===== src/rtl/lcd_read_ctrl_if.sv =====
// LCD bus bundle between the read controller and the data/control pads.
// The controller drives RW/EN/RS and reads the pad input path.
interface lcd_read_ctrl_if;
    logic [7:0] LCD_DATA_IN;
    logic       LCD_RW;
    logic       LCD_EN;
    logic       LCD_RS;

    modport master (
        input  LCD_DATA_IN,
        output LCD_RW,
        output LCD_EN,
        output LCD_RS
    );

    modport slave (
        output LCD_DATA_IN,
        input  LCD_RW,
        input  LCD_EN,
        input  LCD_RS
    );
endinterface


===== src/rtl/lcd_read_ctrl.sv =====
// HD44780-style LCD read-cycle controller: setup -> EN pulse -> sample -> hold -> done.
// Optional busy-flag polling is built when LCD_READ_BUSY_POLL_EN is defined.
module lcd_read_ctrl #(
    parameter int CLK_Divide   = 16,
    parameter int SETUP_CYC    = 2,
    parameter int HOLD_CYC     = 2,
    parameter int POLL_TIMEOUT = 255
) (
    input  logic             iCLK,
    input  logic             iRST_N,
    input  logic             iRS,
    input  logic             iStart,
    input  logic             iPoll,
    output logic [7:0]       oDATA,
    output logic             oDone,
    output logic             oTimeout,
    output logic [2:0]       oDbgState,
    lcd_read_ctrl_if.master  lcd
);

    localparam int MAX_AB  = (CLK_Divide > SETUP_CYC) ? CLK_Divide : SETUP_CYC;
    localparam int MAX_CYC = (MAX_AB > HOLD_CYC) ? MAX_AB : HOLD_CYC;
    localparam int CW      = $clog2(MAX_CYC) + 1;

    typedef enum logic [2:0] {
        IDLE  = 3'd0,
        START = 3'd1,
        SETUP = 3'd2,
        ENH   = 3'd3,
        HOLD  = 3'd4,
        DONE  = 3'd5
    } state_e;

    state_e        state, stateNext;
    logic [CW-1:0] cnt, cntNext;
    logic          preStart;
    logic          rwReg, rwNext;
    logic          enReg, enNext;
    logic          rsReg, rsNext;
    logic [7:0]    dataNext;
    logic          doneNext;
    logic          startEdge;

    // Handshake: a rising edge on iStart is accepted only in IDLE/DONE;
    // oDone is a level that stays high until the next accepted start.
    assign startEdge = iStart & ~preStart;

`ifdef LCD_READ_BUSY_POLL_EN
    logic       pollReg, pollNext;
    logic       toReg, toNext;
    logic [7:0] attempt, attemptNext;
    assign oTimeout = toReg;
`else
    logic unusedPoll;
    assign unusedPoll = iPoll;
    assign oTimeout   = 1'b0;
`endif

    assign lcd.LCD_RW = rwReg;
    assign lcd.LCD_EN = enReg;
    assign lcd.LCD_RS = rsReg;
    assign oDbgState  = state;

    always_ff @(posedge iCLK) begin
        if (!iRST_N) begin
            state    <= IDLE;
            cnt      <= '0;
            preStart <= 1'b0;
            rwReg    <= 1'b0;
            enReg    <= 1'b0;
            rsReg    <= 1'b0;
            oDATA    <= 8'h00;
            oDone    <= 1'b0;
`ifdef LCD_READ_BUSY_POLL_EN
            pollReg  <= 1'b0;
            toReg    <= 1'b0;
            attempt  <= 8'h00;
`endif
        end else begin
            state    <= stateNext;
            cnt      <= cntNext;
            preStart <= iStart;
            rwReg    <= rwNext;
            enReg    <= enNext;
            rsReg    <= rsNext;
            oDATA    <= dataNext;
            oDone    <= doneNext;
`ifdef LCD_READ_BUSY_POLL_EN
            pollReg  <= pollNext;
            toReg    <= toNext;
            attempt  <= attemptNext;
`endif
        end
    end

    always_comb begin
        stateNext   = state;
        cntNext     = cnt + 1'b1;
        rwNext      = rwReg;
        enNext      = enReg;
        rsNext      = rsReg;
        dataNext    = oDATA;
        doneNext    = oDone;
`ifdef LCD_READ_BUSY_POLL_EN
        pollNext    = pollReg;
        toNext      = toReg;
        attemptNext = attempt;
`endif
        case (state)
            IDLE, DONE: begin
                cntNext = '0;
                if (startEdge) begin
                    stateNext   = START;
                    doneNext    = 1'b0;
`ifdef LCD_READ_BUSY_POLL_EN
                    toNext      = 1'b0;
                    pollNext    = iPoll;
                    attemptNext = 8'h00;
                    // Busy-flag reads always address the instruction register.
                    rsNext      = iPoll ? 1'b0 : iRS;
`else
                    rsNext      = iRS;
`endif
                end
            end
            START: begin
                rwNext    = 1'b1;
                cntNext   = '0;
                stateNext = SETUP;
            end
            SETUP: begin
                if (cnt == CW'(SETUP_CYC - 1)) begin
                    enNext    = 1'b1;
                    cntNext   = '0;
                    stateNext = ENH;
                end
            end
            ENH: begin
                if (cnt == CW'(CLK_Divide - 1)) begin
                    enNext    = 1'b0;
                    dataNext  = lcd.LCD_DATA_IN;
                    cntNext   = '0;
                    stateNext = HOLD;
                end
            end
            HOLD: begin
                if (cnt == CW'(HOLD_CYC - 1)) begin
                    cntNext = '0;
`ifdef LCD_READ_BUSY_POLL_EN
                    if (pollReg && oDATA[7]) begin
                        if (attempt == 8'(POLL_TIMEOUT - 1)) begin
                            rwNext    = 1'b0;
                            doneNext  = 1'b1;
                            toNext    = 1'b1;
                            stateNext = DONE;
                        end else begin
                            attemptNext = attempt + 8'd1;
                            stateNext   = SETUP;
                        end
                    end else begin
                        rwNext    = 1'b0;
                        doneNext  = 1'b1;
                        stateNext = DONE;
                    end
`else
                    rwNext    = 1'b0;
                    doneNext  = 1'b1;
                    stateNext = DONE;
`endif
                end
            end
            default: begin
                cntNext   = '0;
                stateNext = IDLE;
            end
        endcase
    end

endmodule


===== src/flat_wrapper.sv =====
// flat-port wrapper written by rule: the top's interface ports become plain ports
module lcd_read_ctrl_flat 
#(
    parameter int CLK_Divide   = 16,
    parameter int SETUP_CYC    = 2,
    parameter int HOLD_CYC     = 2,
    parameter int POLL_TIMEOUT = 255
)
  (iCLK, iRST_N, iRS, iStart, iPoll, oDATA, oDone, oTimeout, oDbgState, lcd_LCD_DATA_IN, lcd_LCD_RW, lcd_LCD_EN, lcd_LCD_RS);
  lcd_read_ctrl_if lcd_i ();
  input  logic iCLK;
  input  logic iRST_N;
  input  logic iRS;
  input  logic iStart;
  input  logic iPoll;
  output logic [7:0] oDATA;
  output logic oDone;
  output logic oTimeout;
  output logic [2:0] oDbgState;
  input wire logic [$bits(lcd_i.LCD_DATA_IN)-1:0] lcd_LCD_DATA_IN;
  output wire logic [$bits(lcd_i.LCD_RW)-1:0] lcd_LCD_RW;
  output wire logic [$bits(lcd_i.LCD_EN)-1:0] lcd_LCD_EN;
  output wire logic [$bits(lcd_i.LCD_RS)-1:0] lcd_LCD_RS;
  assign lcd_i.LCD_DATA_IN = lcd_LCD_DATA_IN;
  assign lcd_LCD_RW = lcd_i.LCD_RW;
  assign lcd_LCD_EN = lcd_i.LCD_EN;
  assign lcd_LCD_RS = lcd_i.LCD_RS;
  lcd_read_ctrl #(.CLK_Divide(CLK_Divide), .SETUP_CYC(SETUP_CYC), .HOLD_CYC(HOLD_CYC), .POLL_TIMEOUT(POLL_TIMEOUT)) u_core (.iCLK(iCLK), .iRST_N(iRST_N), .iRS(iRS), .iStart(iStart), .iPoll(iPoll), .oDATA(oDATA), .oDone(oDone), .oTimeout(oTimeout), .oDbgState(oDbgState), .lcd(lcd_i));
endmodule

===== config.mk =====
export PLATFORM = asap7
export DESIGN_NAME = lcd_read_ctrl_flat
export DESIGN_NICKNAME = d
export VERILOG_FILES = /design/src/rtl/lcd_read_ctrl_if.sv /design/src/rtl/lcd_read_ctrl.sv /design/src/flat_wrapper.sv
export SDC_FILE = /design/constraint.sdc
export NUM_CORES = 1
export LEC_CHECK = 0
export ABC_AREA = 1
export BUFFER_PORTS_ARGS = -buffer_cell BUFx2_ASAP7_75t_R
export CAP_MARGIN = 20
export CORE_UTILIZATION = 58
export CORNER = TC
export CTS_CLUSTER_DIAMETER = 25
export CTS_CLUSTER_SIZE = 8
export DETAILED_ROUTE_END_ITERATION = 8
export PLACE_DENSITY = 0.95
export SLEW_MARGIN = 20
export SYNTH_ARGS = -nofsm -noshare
export SYNTH_HDL_FRONTEND = slang
export SYNTH_SLANG_ARGS = --single-unit

===== constraint.sdc =====
# times in ps, capacitances in fF
create_clock -name iCLK -period 523 [get_ports iCLK]
set_clock_uncertainty 20 [all_clocks]
set_input_delay 26.15 -clock iCLK [delete_from_list [all_inputs] [get_ports iCLK]]
set_output_delay 26.15 -clock iCLK [all_outputs]
set_load 0.5 [all_outputs]

* After elaboration in Yosys (flattened, before gate mapping) *
Cells that the tools add are included.

operators by class
  bitwise operators = 2
  $lt $le $gt $ge = 0
  add/subtract/negate cells = 1
  shift operators = 0
  reductions and logical operators = 12
  divide/modulo/power cells = 0
  $mul = 0
  equal/unequal tests = 11
  multiplexer cells = 15

operators with widths
  cell                                                                    count
  3-bit case mux with 5 select lines                                      1
  3-bit 2-to-1 mux                                                        4
  5-bit 2-to-1 mux                                                        2
  5-bit case mux with 2 select lines                                      1
  2-bit by 1-bit != test with 1-bit output (second input constant)        4
  3-bit by 2-bit equality test with 1-bit output (second input constant)  2
  3-bit equality test (second input constant)                             2
  1-bit case mux with 2 select lines                                      3
  2-bit AND reduction                                                     3
  3-bit AND reduction                                                     2
  2-bit nonzero test                                                      3
  5-bit by 1-bit adder with 5-bit output (second input constant)          1
  5-bit by 1-bit equality test with 1-bit output (second input constant)  1
  5-bit by 4-bit equality test with 1-bit output (second input constant)  1
  1-bit 2-to-1 mux                                                        4
  4-bit AND reduction                                                     1
  2-bit OR reduction                                                      2
  3-bit by 1-bit equality test with 1-bit output (second input constant)  1
  3-bit zero test                                                         1
  1-bit AND                                                               1
  1-bit inverter                                                          1

storage, ports and cells
  memories = 0
  output and inout port bits = 16
  bits in registers = 21
  input bits = 13
  RAM bits = 0
  bits in latches = 0
  memory bits (read-only) = 0
  word-level logic and storage cells = 49

* Longest topological paths before layout *
Gate-level depths: netlist of run 1.

  depth after elaboration = 4
  depth in mapped cells = 8
  gate-level depth less buffers = 8

* Least setup slack after synthesis of run 1 *
Ideal clock, no wire load.

  path kind = reg-to-reg
  from = register u_core.state[1] (netlist: u_core.oDbgState[1])
  to = register u_core.cnt[3]
  required time = 482.4 ps
  period minus slack after synthesis = 262.7 ps
  data arrival time = 222.1 ps
  slack = 260.3 ps
  path buffers = 0
  stages on the path, launching flop included = 7
  setup time = 20.6 ps
  cell sequence = DFFHQNx1 > INVx6 > NAND2x2 > NOR2x2 > NOR2x2 > OAI21x1 > AND4x2

between the ends
  word-level cells in the longest chain between the ends = 3
  elaborated cells on any way between the ends = 5
  classes of those cells = 3 x eq/ne; 1 x mux; 1 x reduce/logical

ends and longest elaborated chain
  element                                                                                RTL line              RTL
  from (decl)                                                                            lcd_read_ctrl.sv:34   state_e state, stateNext;
  from (signal assigned)                                                                 lcd_read_ctrl.sv:80   state <= stateNext;
  3-bit by 2-bit equality test with 1-bit output or 3-bit equality test (tied branches)  lcd_read_ctrl.sv:109  case (state)
  2-bit OR reduction (no source line)                                                    --
  5-bit case mux with 2 select lines *                                                   lcd_read_ctrl.sv:109
  to (signal assigned)                                                                   lcd_read_ctrl.sv:81   cnt <= cntNext;
  to (decl)                                                                              lcd_read_ctrl.sv:35   logic [CW-1:0] cnt, cntNext;

Mark *: on every way between the ends. The rest lies on a longest branch, timed or not.
A chain may end at the register's enable or synchronous reset.

* Final worst setup path of run 1 *
Ends and elaborated chain as after synthesis.

==> summary.md, run 1 <==
| Metric | Value |
|---|---|
| Outcome | finished, final reports clean |
| Cells after synthesis | 133 |
| TNS Setup | 0 ps |
| Longest Clk Path Bufs | 2 |
| Rel. slew slack | 0.513 |
| Max-cap viol count | 0 |
| Uppermost layer routed | M5 |
| DR pass1 iterations | 2 |
| Syn nets | 146 |
| Yosys top cell area share | 0.370 |
| Tcrit/Tclk final | 0.530 |
| Pint | 66.9 uW |
| HP Start | lcd_LCD_DATA_IN[1] |
| Post-synthesis adder-cell area fraction | 0 |
| Initial core utilization | 0.610 |
| Placed Area | about 19 sq um |
| Multi-input logic area | ~8.4 sq um |
| DR vias | ~1.2k |
| Fin area | between 20 and 25 sq um |
| DRT M2 WL | 95 um |
| RR Startpoint | u_core.oDbgState[1] |
| Leak | 18.6 nW |
| Syn avg cell area | between 0.1 and 0.15 sq um |
| Crit. Startpoint | u_core.oDbgState[1] |
| Chip Width | 7.34 um |
| Post-synthesis xor/xnor area fraction | 0.0194 |
| Synth warn | 1 |
| Largest family of logic cells by synthesized area | simple AND/OR/NAND/NOR gates |
| Critical Path AT | 294 ps |
| Yosys top cell by area | DFFHQNx1 |
| Tmin final | 277 ps |
| CTS tree | done |
| Skew-Pair Late Insertion Delay | ~48 ps |
| CTS Root Cell | BUFx2 |
| Core Region | approximately 27 sq um |
| Post-synthesis sequential area ratio | 0.370 |
| CTS clk-pin slew, worst paths | approximately 37 ps |
| Core Util, Final | 0.747 |
| Power, Total | around 95 uW |
| Share of total power in combinational logic | 0.225 |
| Startpoint types | flop |
| Filler cells | 117 |
| Yosys reg bits | 21 |
| Syn Std Cell Area | 16.5 sq um |
| Register area | 6.12 sq um |
| Worst r2r path cells | 6 |
| Switching Share | 0.297 |
| Area contributors post-synth | DFFHQNx1 (37%), AOI21x1 (9.2%), INVx1 (7.1%) |
| Peak supply drop | 2.67 mV |
| Wire length on M3 | 145 um |
| RSZ-0062 raised after global routing | no |
| Remaining Overflow, GRT | 0 |
| Type of element capturing the critical path | flop |
| Reg2reg setup slack | ~250 ps |
| Vias per inst | 5.59 |
| Switching pwr | 28.3 uW |
| FF-to-FF End | u_core.cnt[3] |
| # port buffers | 26 |
| Compound-cell area share of the yosys netlist | 0.226 |
| Pwr per Cell Area | 4700 nW/um^2 |
| Simple-Gate Fraction of Synth Area | 0.261 |
| Vias in the first global route | roughly 1.2k |
| Gr usage total | 0.0685 |
| Cell Rows | 19 |
| CP required | 540 ps |
| Routed Antenna Nets | 0 |
| Hold WC Path Type | primary input to flop |
| Cts bufs inserted | 3 |
| Share of cells above drive strength 1 | 0.424 |
| DRT iter0 DRCs | 5 |
| Sequential share of power | 0.540 |
| Die Y | 7.34 um |
| Drc violations | 0 |
| Critical path fanouts, max | 7 |
| Netlist cell types | 27 |
| Slew @ Worst Pin | 156 ps |
| H-tree depth | 1 |
| Io pins | 29 |
| Largest net degree at the start of global routing | 18 |
| Sink Count | 21 |
| Final setup fails | 0 |
| Slew Limit Fails | 0 |
| Hpwl dp | 207 um |
| Avg WL per Cell | 1.33 um |
| Final Hold Viols | 0 |
| Post-CTS setup buffer count | 0 |
| Hold endpoint | u_core.oDATA[1] |
| Die footprint | around 54 sq um |
| Fin nets | 186 |
| Clk pwr share | 0.235 |
| M4 routed WL | 20 um |
| RD Place Congestion | 0.464 |
| Syn-to-layout area delta | 22.5% |
| Cell Count, Final, Fillers Out | 210 |
| Achievable Freq | 3610 MHz |
| Dpl cells | 193 |
| WHS Path Cells | 5 |
| Global-route wire length before repair | 467 um |
| Critical path type | flop to flop |
| Ant. Diodes | 0 |
| Post-Route WL | 279 um |
power groups by stage:
| stage | Clock, mW | Sequential (mW) | Combinational (mW) |
|---|---|---|---|
| CTS | 0.0223 | 0.0515 | 0.0214 |
| floorplan | 0 | 0.0529 | 0.0179 |
| global placement | 0 | 0.0536 | 0.0193 |
| finish | 0.0224 | 0.0514 | 0.0214 |
| global route | 0.0237 | 0.0515 | 0.0225 |
| detailed placement | 0 | 0.0536 | 0.0197 |
through the flow:
step / hold slack (ps) / setup WS, ps
2_1_floorplan: 8.72 / 260
6_report: 2.82 / 246
3_3_place_gp: 29.8 / 250
4_1_cts: 3.52 / 246
3_5_place_dp: 29.9 / 246
5_1_grt: 1.25 / 238
synth_stat cells, drive strengths merged:
master,count
TIELO,1
NOR2,11
OAI21,6
INV,30
AOI21,13
XOR2,2
OR4,1
OAI22,1
AO21,3
NAND2,13
BUF,4
AND4,1
AND2,6
OA21,11
DFFHQN,21
NOR3,2
AND3,5
OR3,2
worst max-delay path, cell delays in order, from the launching register on:
cell      delay, ps
DFFHQNx1         85
INVx6            23
NAND2x2          16
NOR2x2           17
NOR2x2           14
OAI21x1          41
AND4x2           48
layout make-up:
class	count	area share
Sequential cell	21	0.302
Tap cell	38	0.0547
Clock buffer	4	0.0144
Tie cell	1	0.00216
Inverter	30	0.0727
Multi-Input combinational cell	77	0.414
Timing Repair Buffer	39	0.140
per-layer routing:
| layer | up-vias | global-route usage |
|---|---|---|
| M5 | 0 | 0.0272 |
| M4 | 24 | 0.0233 |
| M7 | - | 0 |
| M6 | 0 | 0 |
| M2 | 609 | 0.137 |
| M1 | 487 | - |
| M3 | 54 | 0.146 |
registers in the layout, indices dropped and copies added, names as in the netlist:
signal and flops:
u_core.lcd.LCD_RS 1, u_core.oDone 1, u_core.lcd.LCD_RW 1, u_core.oDATA 8
u_core.cnt 5, u_core.preStart 1, u_core.lcd.LCD_EN 1, u_core.oDbgState 3
repair_timing:
item                      4_1_cts  5_1_grt
hold buffers                   13        0
resized for setup               0        0
hold endpoints to repair       12        0
cell usage in the layout (no fill, tap or decap), drive strengths merged:
cell,instances
AND4,1
INV,30
NOR3,2
OAI22,1
OR3,2
NAND2,13
AO21,3
OR4,1
DFFHQN,21
BUF,43
XOR2,2
OAI21,6
AOI21,13
OA21,11
TIELO,1
NOR2,11
AND2,6
AND3,5
logic make-up after synthesis:
family,Yosys count
buffers and inverters,34
XOR/XNOR,2
AO/OA/AOI/OAI,34
other,1
flip-flops,21
AND/OR/NAND/NOR,41
worst max-delay path by stage:
stage | end | depth (start not counted)
2_1_floorplan | u_core.cnt[3] | 6
3_3_place_gp | u_core.cnt[3] | 6
3_5_place_dp | u_core.cnt[3] | 6
4_1_cts | u_core.cnt[3] | 6
5_1_grt | u_core.cnt[3] | 6
6_report | u_core.cnt[3] | 6
Power figures use the tool's default switching activity.
==> inputs of run 2 (changes only) <==
CORE_UTILIZATION = 49   (was 58)
PLACE_DENSITY = 0.89   (was 0.95)
clock period = 220 ps   (was 523 ps; I/O delays follow)
==> summary.md, run 2 (synthesized netlist as in run 1, its figures left out) <==
| Metric | Value |
|---|---|
| Pint | 176 uW (+160%) |
| Pwr per Cell Area | 10300 nW/um^2 (+120%) |
| Tmin final | 248 ps (-28.8 ps) |
| Sink Count | 21 (unchanged) |
| Max-cap viol count | 0 (unchanged) |
| Critical path fanouts, max | 17 (+10) |
| Remaining Overflow, GRT | 0 (unchanged) |
| Clk pwr share | 0.209 (-0.026) |
| Critical Path AT | 264 ps (-30 ps) |
| Outcome | finished, violations left |
| Max incr delay on CP | 81 ps (-4 ps) |
| RD Place Congestion | 0.483 (+4.1%) |
| Tcrit/Tclk final | 1.13 (+0.599) |
| Skew-Pair Late Insertion Delay | 46 ps (-2 ps) |
| Commonest non-fill, non-tap cells in the layout | BUFx2 (52), INVx1 (25), BUFx3 (19) |
| H-tree depth | 1 (unchanged) |
| CTS clk-pin slew, worst paths | 35 ps (-2 ps) |
| DR pass1 iterations | 2 (unchanged) |
| Avg WL per Cell | 1.31 um (-1.8%) |
| Critical-path cell list | INVx5, NOR3x1, BUFx3, AND2x6, AOI21x1, OA21x2 |
| Hold WC Path Type | primary input to flop |
| Leak | 25.5 nW (+37%) |
| Worst setup margin | -28.2 ps (-274 ps) |
| Hold Slack | 6.46 ps (+3.64 ps) |
| Vias in the first global route | 1330 (+15%) |
| Post-Route WL | 325 um (+16%) |
| Cell Rows | 21 (+2) |
| Vias per inst | 5.17 (-7.5%) |
| Failing checks | setup timing |
| # port buffers | 26 (unchanged) |
| Largest net degree at the start of global routing | 18 (unchanged) |
| Slowest cell on crit path | DFFHQNx2 |
| Share of cells above drive strength 1 | 0.551 (+0.126) |
| Initial core utilization | 0.505 (-0.104) |
| Routed Antenna Nets | 0 (unchanged) |
| Chip Width | 7.81 um (+6.4%) |
| Most common cell after layout, fill and taps aside | BUFx2 |
| Switching pwr | 71.2 uW (+150%) |
| Fin nets | 221 (+19%) |
| Final Hold Viols | 0 (unchanged) |
| Die footprint | 61.0 sq um (+13%) |
| Critical path type | flop to flop |
| Biggest register | u_core.oDATA |
| CTS tree | done |
| Cts bufs inserted | 3 (unchanged) |
| Peak supply drop | 6.90 mV (+160%) |
| RSZ-0062 raised after global routing | yes |
| Achievable Freq | 4030 MHz (+12%) |
| Switching Share | 0.288 (-0.00881) |
| DRT iter0 DRCs | 10 (+5) |
| Sequential share of power | 0.494 (-0.046) |
| Slew Limit Fails | 0 (unchanged) |
| Core Region | 32.8 sq um (+21%) |
| DR vias | 1287 (+9.6%) |
| Filler cells | 128 (+9.4%) |
| CP required | 236 ps (-304 ps) |
| Gr usage total | 0.0723 (+0.00382) |
| TNS Setup | -418 ps (-418 ps) |
| Syn-to-layout area delta | 44.6% |
| Ant. Diodes | 0 (unchanged) |
| Hpwl dp | 234 um (+13%) |
| Slew @ Worst Pin | 65.3 ps (-90.5 ps) |
| Die Y | 7.81 um (+6.4%) |
| Startpoint types | flop |
| Type of element capturing the critical path | flop |
| Longest Clk Path Bufs | 2 (unchanged) |
| CTS Root Cell | BUFx2 |
| Io pins | 29 (unchanged) |
| Share of total power in combinational logic | 0.297 (+0.072) |
| Drc violations | 0 (unchanged) |
| Global-route wire length before repair | 564 um (+21%) |
| Rel. slew slack | 0.796 (+0.283) |
| Final setup fails | 21 (+21) |
| Max reg flops | 8 (unchanged) |
run 2: cell types whose count changed in the layout (fill, tap and decap cells not counted), sizes merged:
cell / before / now
BUF: 43 / 78
run 2: worst paths after layout:
path              slack, ps                 from  cells after the start               to
hold reg to reg          34         u_core.oDone                      1     u_core.oDone
setup reg to reg        -28  u_core.oDbgState[2]                      6  u_core.oDATA[5]
setup / recovery        -28  u_core.oDbgState[2]                      6  u_core.oDATA[5]
hold / removal            6               iStart                      5     u_core.oDone
run 2: layout make-up:
type | count | area, sq um | share of cell area
Multi-Input combinational cell | 77 | 8.53 | 0.356
Sequential cell | 21 | 6.17 | 0.258
Timing Repair Buffer | 74 | 6.15 | 0.257
Inverter | 30 | 1.52 | 0.0634
Tap cell | 42 | 1.22 | 0.0512
Clock buffer | 4 | 0.292 | 0.0122
Tie cell | 1 | 0.0437 | 0.00183
run 2: power by group through the flow:
stage | Clock, mW | Sequential (mW) | Combinational, mW
final | 0.0517 | 0.122 | 0.0733
after global placement | 0 | 0.127 | 0.0582
after CTS | 0.0531 | 0.122 | 0.0725
after detailed placement | 0 | 0.127 | 0.0592
after floorplan | 0 | 0.126 | 0.0425
after global routing | 0.0561 | 0.122 | 0.0764
run 2: per-layer routing:
layer  share of wire  wire, um  track usage
M2              0.36       116        0.143
M3              0.51       167        0.161
M4             0.074        24       0.0194
M5             0.055        18       0.0281
M6                 0         0            0
M7                 0         0            0
run 2: stage by stage:
stage | setup WS (ps) | total power [mW] | utilization | std cells | area, sq um
6_report | -28.2 | 0.247 | 0.730 | 249 | 23.9
5_1_grt | -35.5 | 0.255 | 0.730 | 249 | 23.9
4_1_cts | -26.1 | 0.247 | 0.729 | 249 | 23.9
3_5_place_dp | -29.2 | 0.186 | 0.648 | 219 | 21.2
3_3_place_gp | -23.9 | 0.185 | 0.648 | 219 | 21.2
2_1_floorplan | -34.1 | 0.168 | - | 133 | 16.6
run 2: worst max-delay path: cells and delay by family, from the launching register on:
family / cells / cell delay [ps]
AOI/OAI and AO/OA: 2 / 37
buffers and inverters: 2 / 44
DFF: 1 / 81
and+or+nand+nor: 2 / 51
run 2: repair_timing:
action,4_1_cts,5_1_grt
gates resized for setup,13,2
hold endpoints to repair,16,0
setup endpoints to repair,22,23
pin swaps,10,7
setup buffers,3,0
hold buffers,23,0
==> inputs of run 3 (changes only) <==
CORE_ASPECT_RATIO = 2   (was unset)
==> summary.md, run 3 (synthesized netlist as in run 1, its figures left out) <==
| Metric | Value |
|---|---|
| Outcome | finished, violations left |
| Failing checks | setup timing |
| Critical-path cell list | INVx5, NOR3x1, OAI21x1, OAI21x1, BUFx6f, NOR2x1, NAND2x1, AOI21x1 |
| Hold Slack | 1.70 ps (-4.76 ps) |
| Slew @ Worst Pin | 64.4 ps (-0.848 ps) |
| Most frequent cell on the critical path | OAI21x1 |
| Largest net degree at the start of global routing | 18 (unchanged) |
| Drc violations | 0 (unchanged) |
| Tcrit/Tclk final | 1.13 (-0.00186) |
| Final setup fails | 21 (unchanged) |
| Io pins | 29 (unchanged) |
| Core Util, Final | 0.743 (+0.0128) |
| Max incr delay on CP | 82 ps (about the same) |
| Filler cells | 159 (+24%) |
| CTS clk-pin slew, worst paths | 39 ps (+4 ps) |
| Chip Width | 6.11 um (-22%) |
| Most common cell after layout, fill and taps aside | BUFx2 |
| Peak supply drop | 4.44 mV (-36%) |
| Max reg flops | 8 (unchanged) |
| Avg WL per Cell | 1.21 um (-7.5%) |
| Critical path type | flop to flop |
| Slew Limit Fails | 0 (unchanged) |
| Cell Rows | 30 (+43%) |
| Slowest cell on crit path | DFFHQNx2 |
| Core Region | 32.8 sq um (+0.13%) |
| Initial core utilization | 0.504 (-0.000677) |
| TNS Setup | -346 ps (+72.2 ps) |
| Startpoint types | flop |
| Cts bufs inserted | 3 (unchanged) |
| Max-cap viol count | 0 (unchanged) |
| Type of element capturing the critical path | flop |
| Hold WC Path Type | primary input to flop |
| H-tree depth | 1 (unchanged) |
| Share of cells above drive strength 1 | 0.537 (-0.0141) |
| Register area | 6.17 sq um (unchanged) |
| Multi-input logic area | 8.53 sq um (unchanged) |
| Syn-to-layout area delta | 47.3% |
| Worst setup path end | u_core.oDbgState[0] |
| Routed Antenna Nets | 0 (unchanged) |
| DRT iter0 DRCs | 19 (+9) |
| Gr usage total | 0.0696 (-0.00269) |
| Sink Count | 21 (unchanged) |
| Final Hold Viols | 0 (unchanged) |
| RR Startpoint | u_core.oDbgState[2] |
| CTS tree | done |
| Die Y | 10.2 um (+31%) |
| RD Place Congestion | 0.488 (+1.0%) |
| # port buffers | 26 (unchanged) |
| Fin area | 24.4 sq um (+1.9%) |
| Pwr per Cell Area | 10900 nW/um^2 (+5.7%) |
| Fin nets | 219 (-0.90%) |
| Skew-Pair Late Insertion Delay | 50 ps (+3 ps) |
| DR vias | 1248 (-3.0%) |
| Vias in the first global route | 1315 (-1.1%) |
| Remaining Overflow, GRT | 0 (unchanged) |
| RSZ-0062 raised after global routing | yes |
| Longest Clk Path Bufs | 2 (unchanged) |
| Worst r2r path cells | 8 (+2) |
| Dpl ws | -28.6 ps (+0.575 ps) |
| CTS Root Cell | BUFx2 |
| Tmin final | 248 ps (-0.408 ps) |
| Cell Count, Final, Fillers Out | 265 (+6.4%) |
| Critical Path AT | 267 ps (+3 ps) |
| Achievable Freq | 4040 MHz (+0.16%) |
| Global-route wire length before repair | 532 um (-5.7%) |
| Worst setup margin | -27.8 ps (+0.408 ps) |
| Rel. slew slack | 0.799 (+0.00265) |
| CP required | 239 ps (+3 ps) |
| Reg2reg setup slack | -28 ps (about the same) |
| DR pass1 iterations | 2 (unchanged) |
| Dpl cells | 234 (+6.8%) |
| FF-to-FF End | u_core.oDbgState[0] |
| Leak | 25.1 nW (-1.6%) |
| Post-Route WL | 320 um (-1.5%) |
| Biggest register | u_core.oDATA |
| Die footprint | 62.4 sq um (+2.3%) |
| Commonest non-fill, non-tap cells in the layout | BUFx2 (50), INVx1 (27), BUFx3 (18), DFFHQNx1 (18), AOI21x1 (13) |
| Vias per inst | 4.71 (-8.9%) |
| Critical path fanouts, max | 5 (-12) |
| Hpwl dp | 234 um (about the same) |
| Crit. Startpoint | u_core.oDbgState[2] |
| Power, Total | 266 uW (+7.7%) |
| Ant. Diodes | 0 (unchanged) |
| Placed Area | 21.5 sq um (+1.2%) |
-- run 3: worst max-delay path: cells and delay by family, from the launching register on --
family | cells | cell delay, ps
DFF | 1 | 82
and+or+nand+nor | 3 | 47
AOI/OAI and AO/OA | 3 | 46
buffers and inverters | 2 | 41
-- run 3: final cells by class --
| class | instances | share of cell area |
|---|---|---|
| multi-input combinational | 77 | 0.350 |
| timing repair buffer | 72 | 0.246 |
| tap | 60 | 0.0718 |
| clock buffer | 4 | 0.0173 |
| sequential | 21 | 0.253 |
| tie | 1 | 0.00179 |
| inverter | 30 | 0.0604 |
-- run 3: worst min path at each step --
stage / startpoint / to / cells after the start
floorplan: iRST_N / u_core.lcd.LCD_RS / 1
global placement: iStart / u_core.preStart / 2
detailed placement: iStart / u_core.preStart / 2
CTS: lcd_LCD_DATA_IN[4] / u_core.oDATA[4] / 6
global route: iRS / u_core.lcd.LCD_RS / 4
finish: lcd_LCD_DATA_IN[4] / u_core.oDATA[4] / 6
-- run 3: repair_timing --
item,4_1_cts,5_1_grt
pin swaps,11,4
setup endpoints to repair,22,23
hold buffers,23,0
setup buffers,3,3
gates resized for setup,9,6
endpoints found under the hold margin,16,0
-- run 3: report_power, final --
group	switching (mW)	leakage, nW	internal (mW)	total (mW)
Combinational	0.0337	19.8	0.0410	0.0747
Sequential	0.00410	4.78	0.118	0.122
Clock	0.0363	0.512	0.0331	0.0695
-- run 3: metal layers --
metal / GRT usage / routed length (um) / share of wire
M2: 0.122 / 102 / 0.32
M4: 0.0226 / 22 / 0.069
M6: 0 / 0 / 0
M3: 0.160 / 178 / 0.56
M5: 0.0294 / 17 / 0.053
M7: 0 / 0 / 0
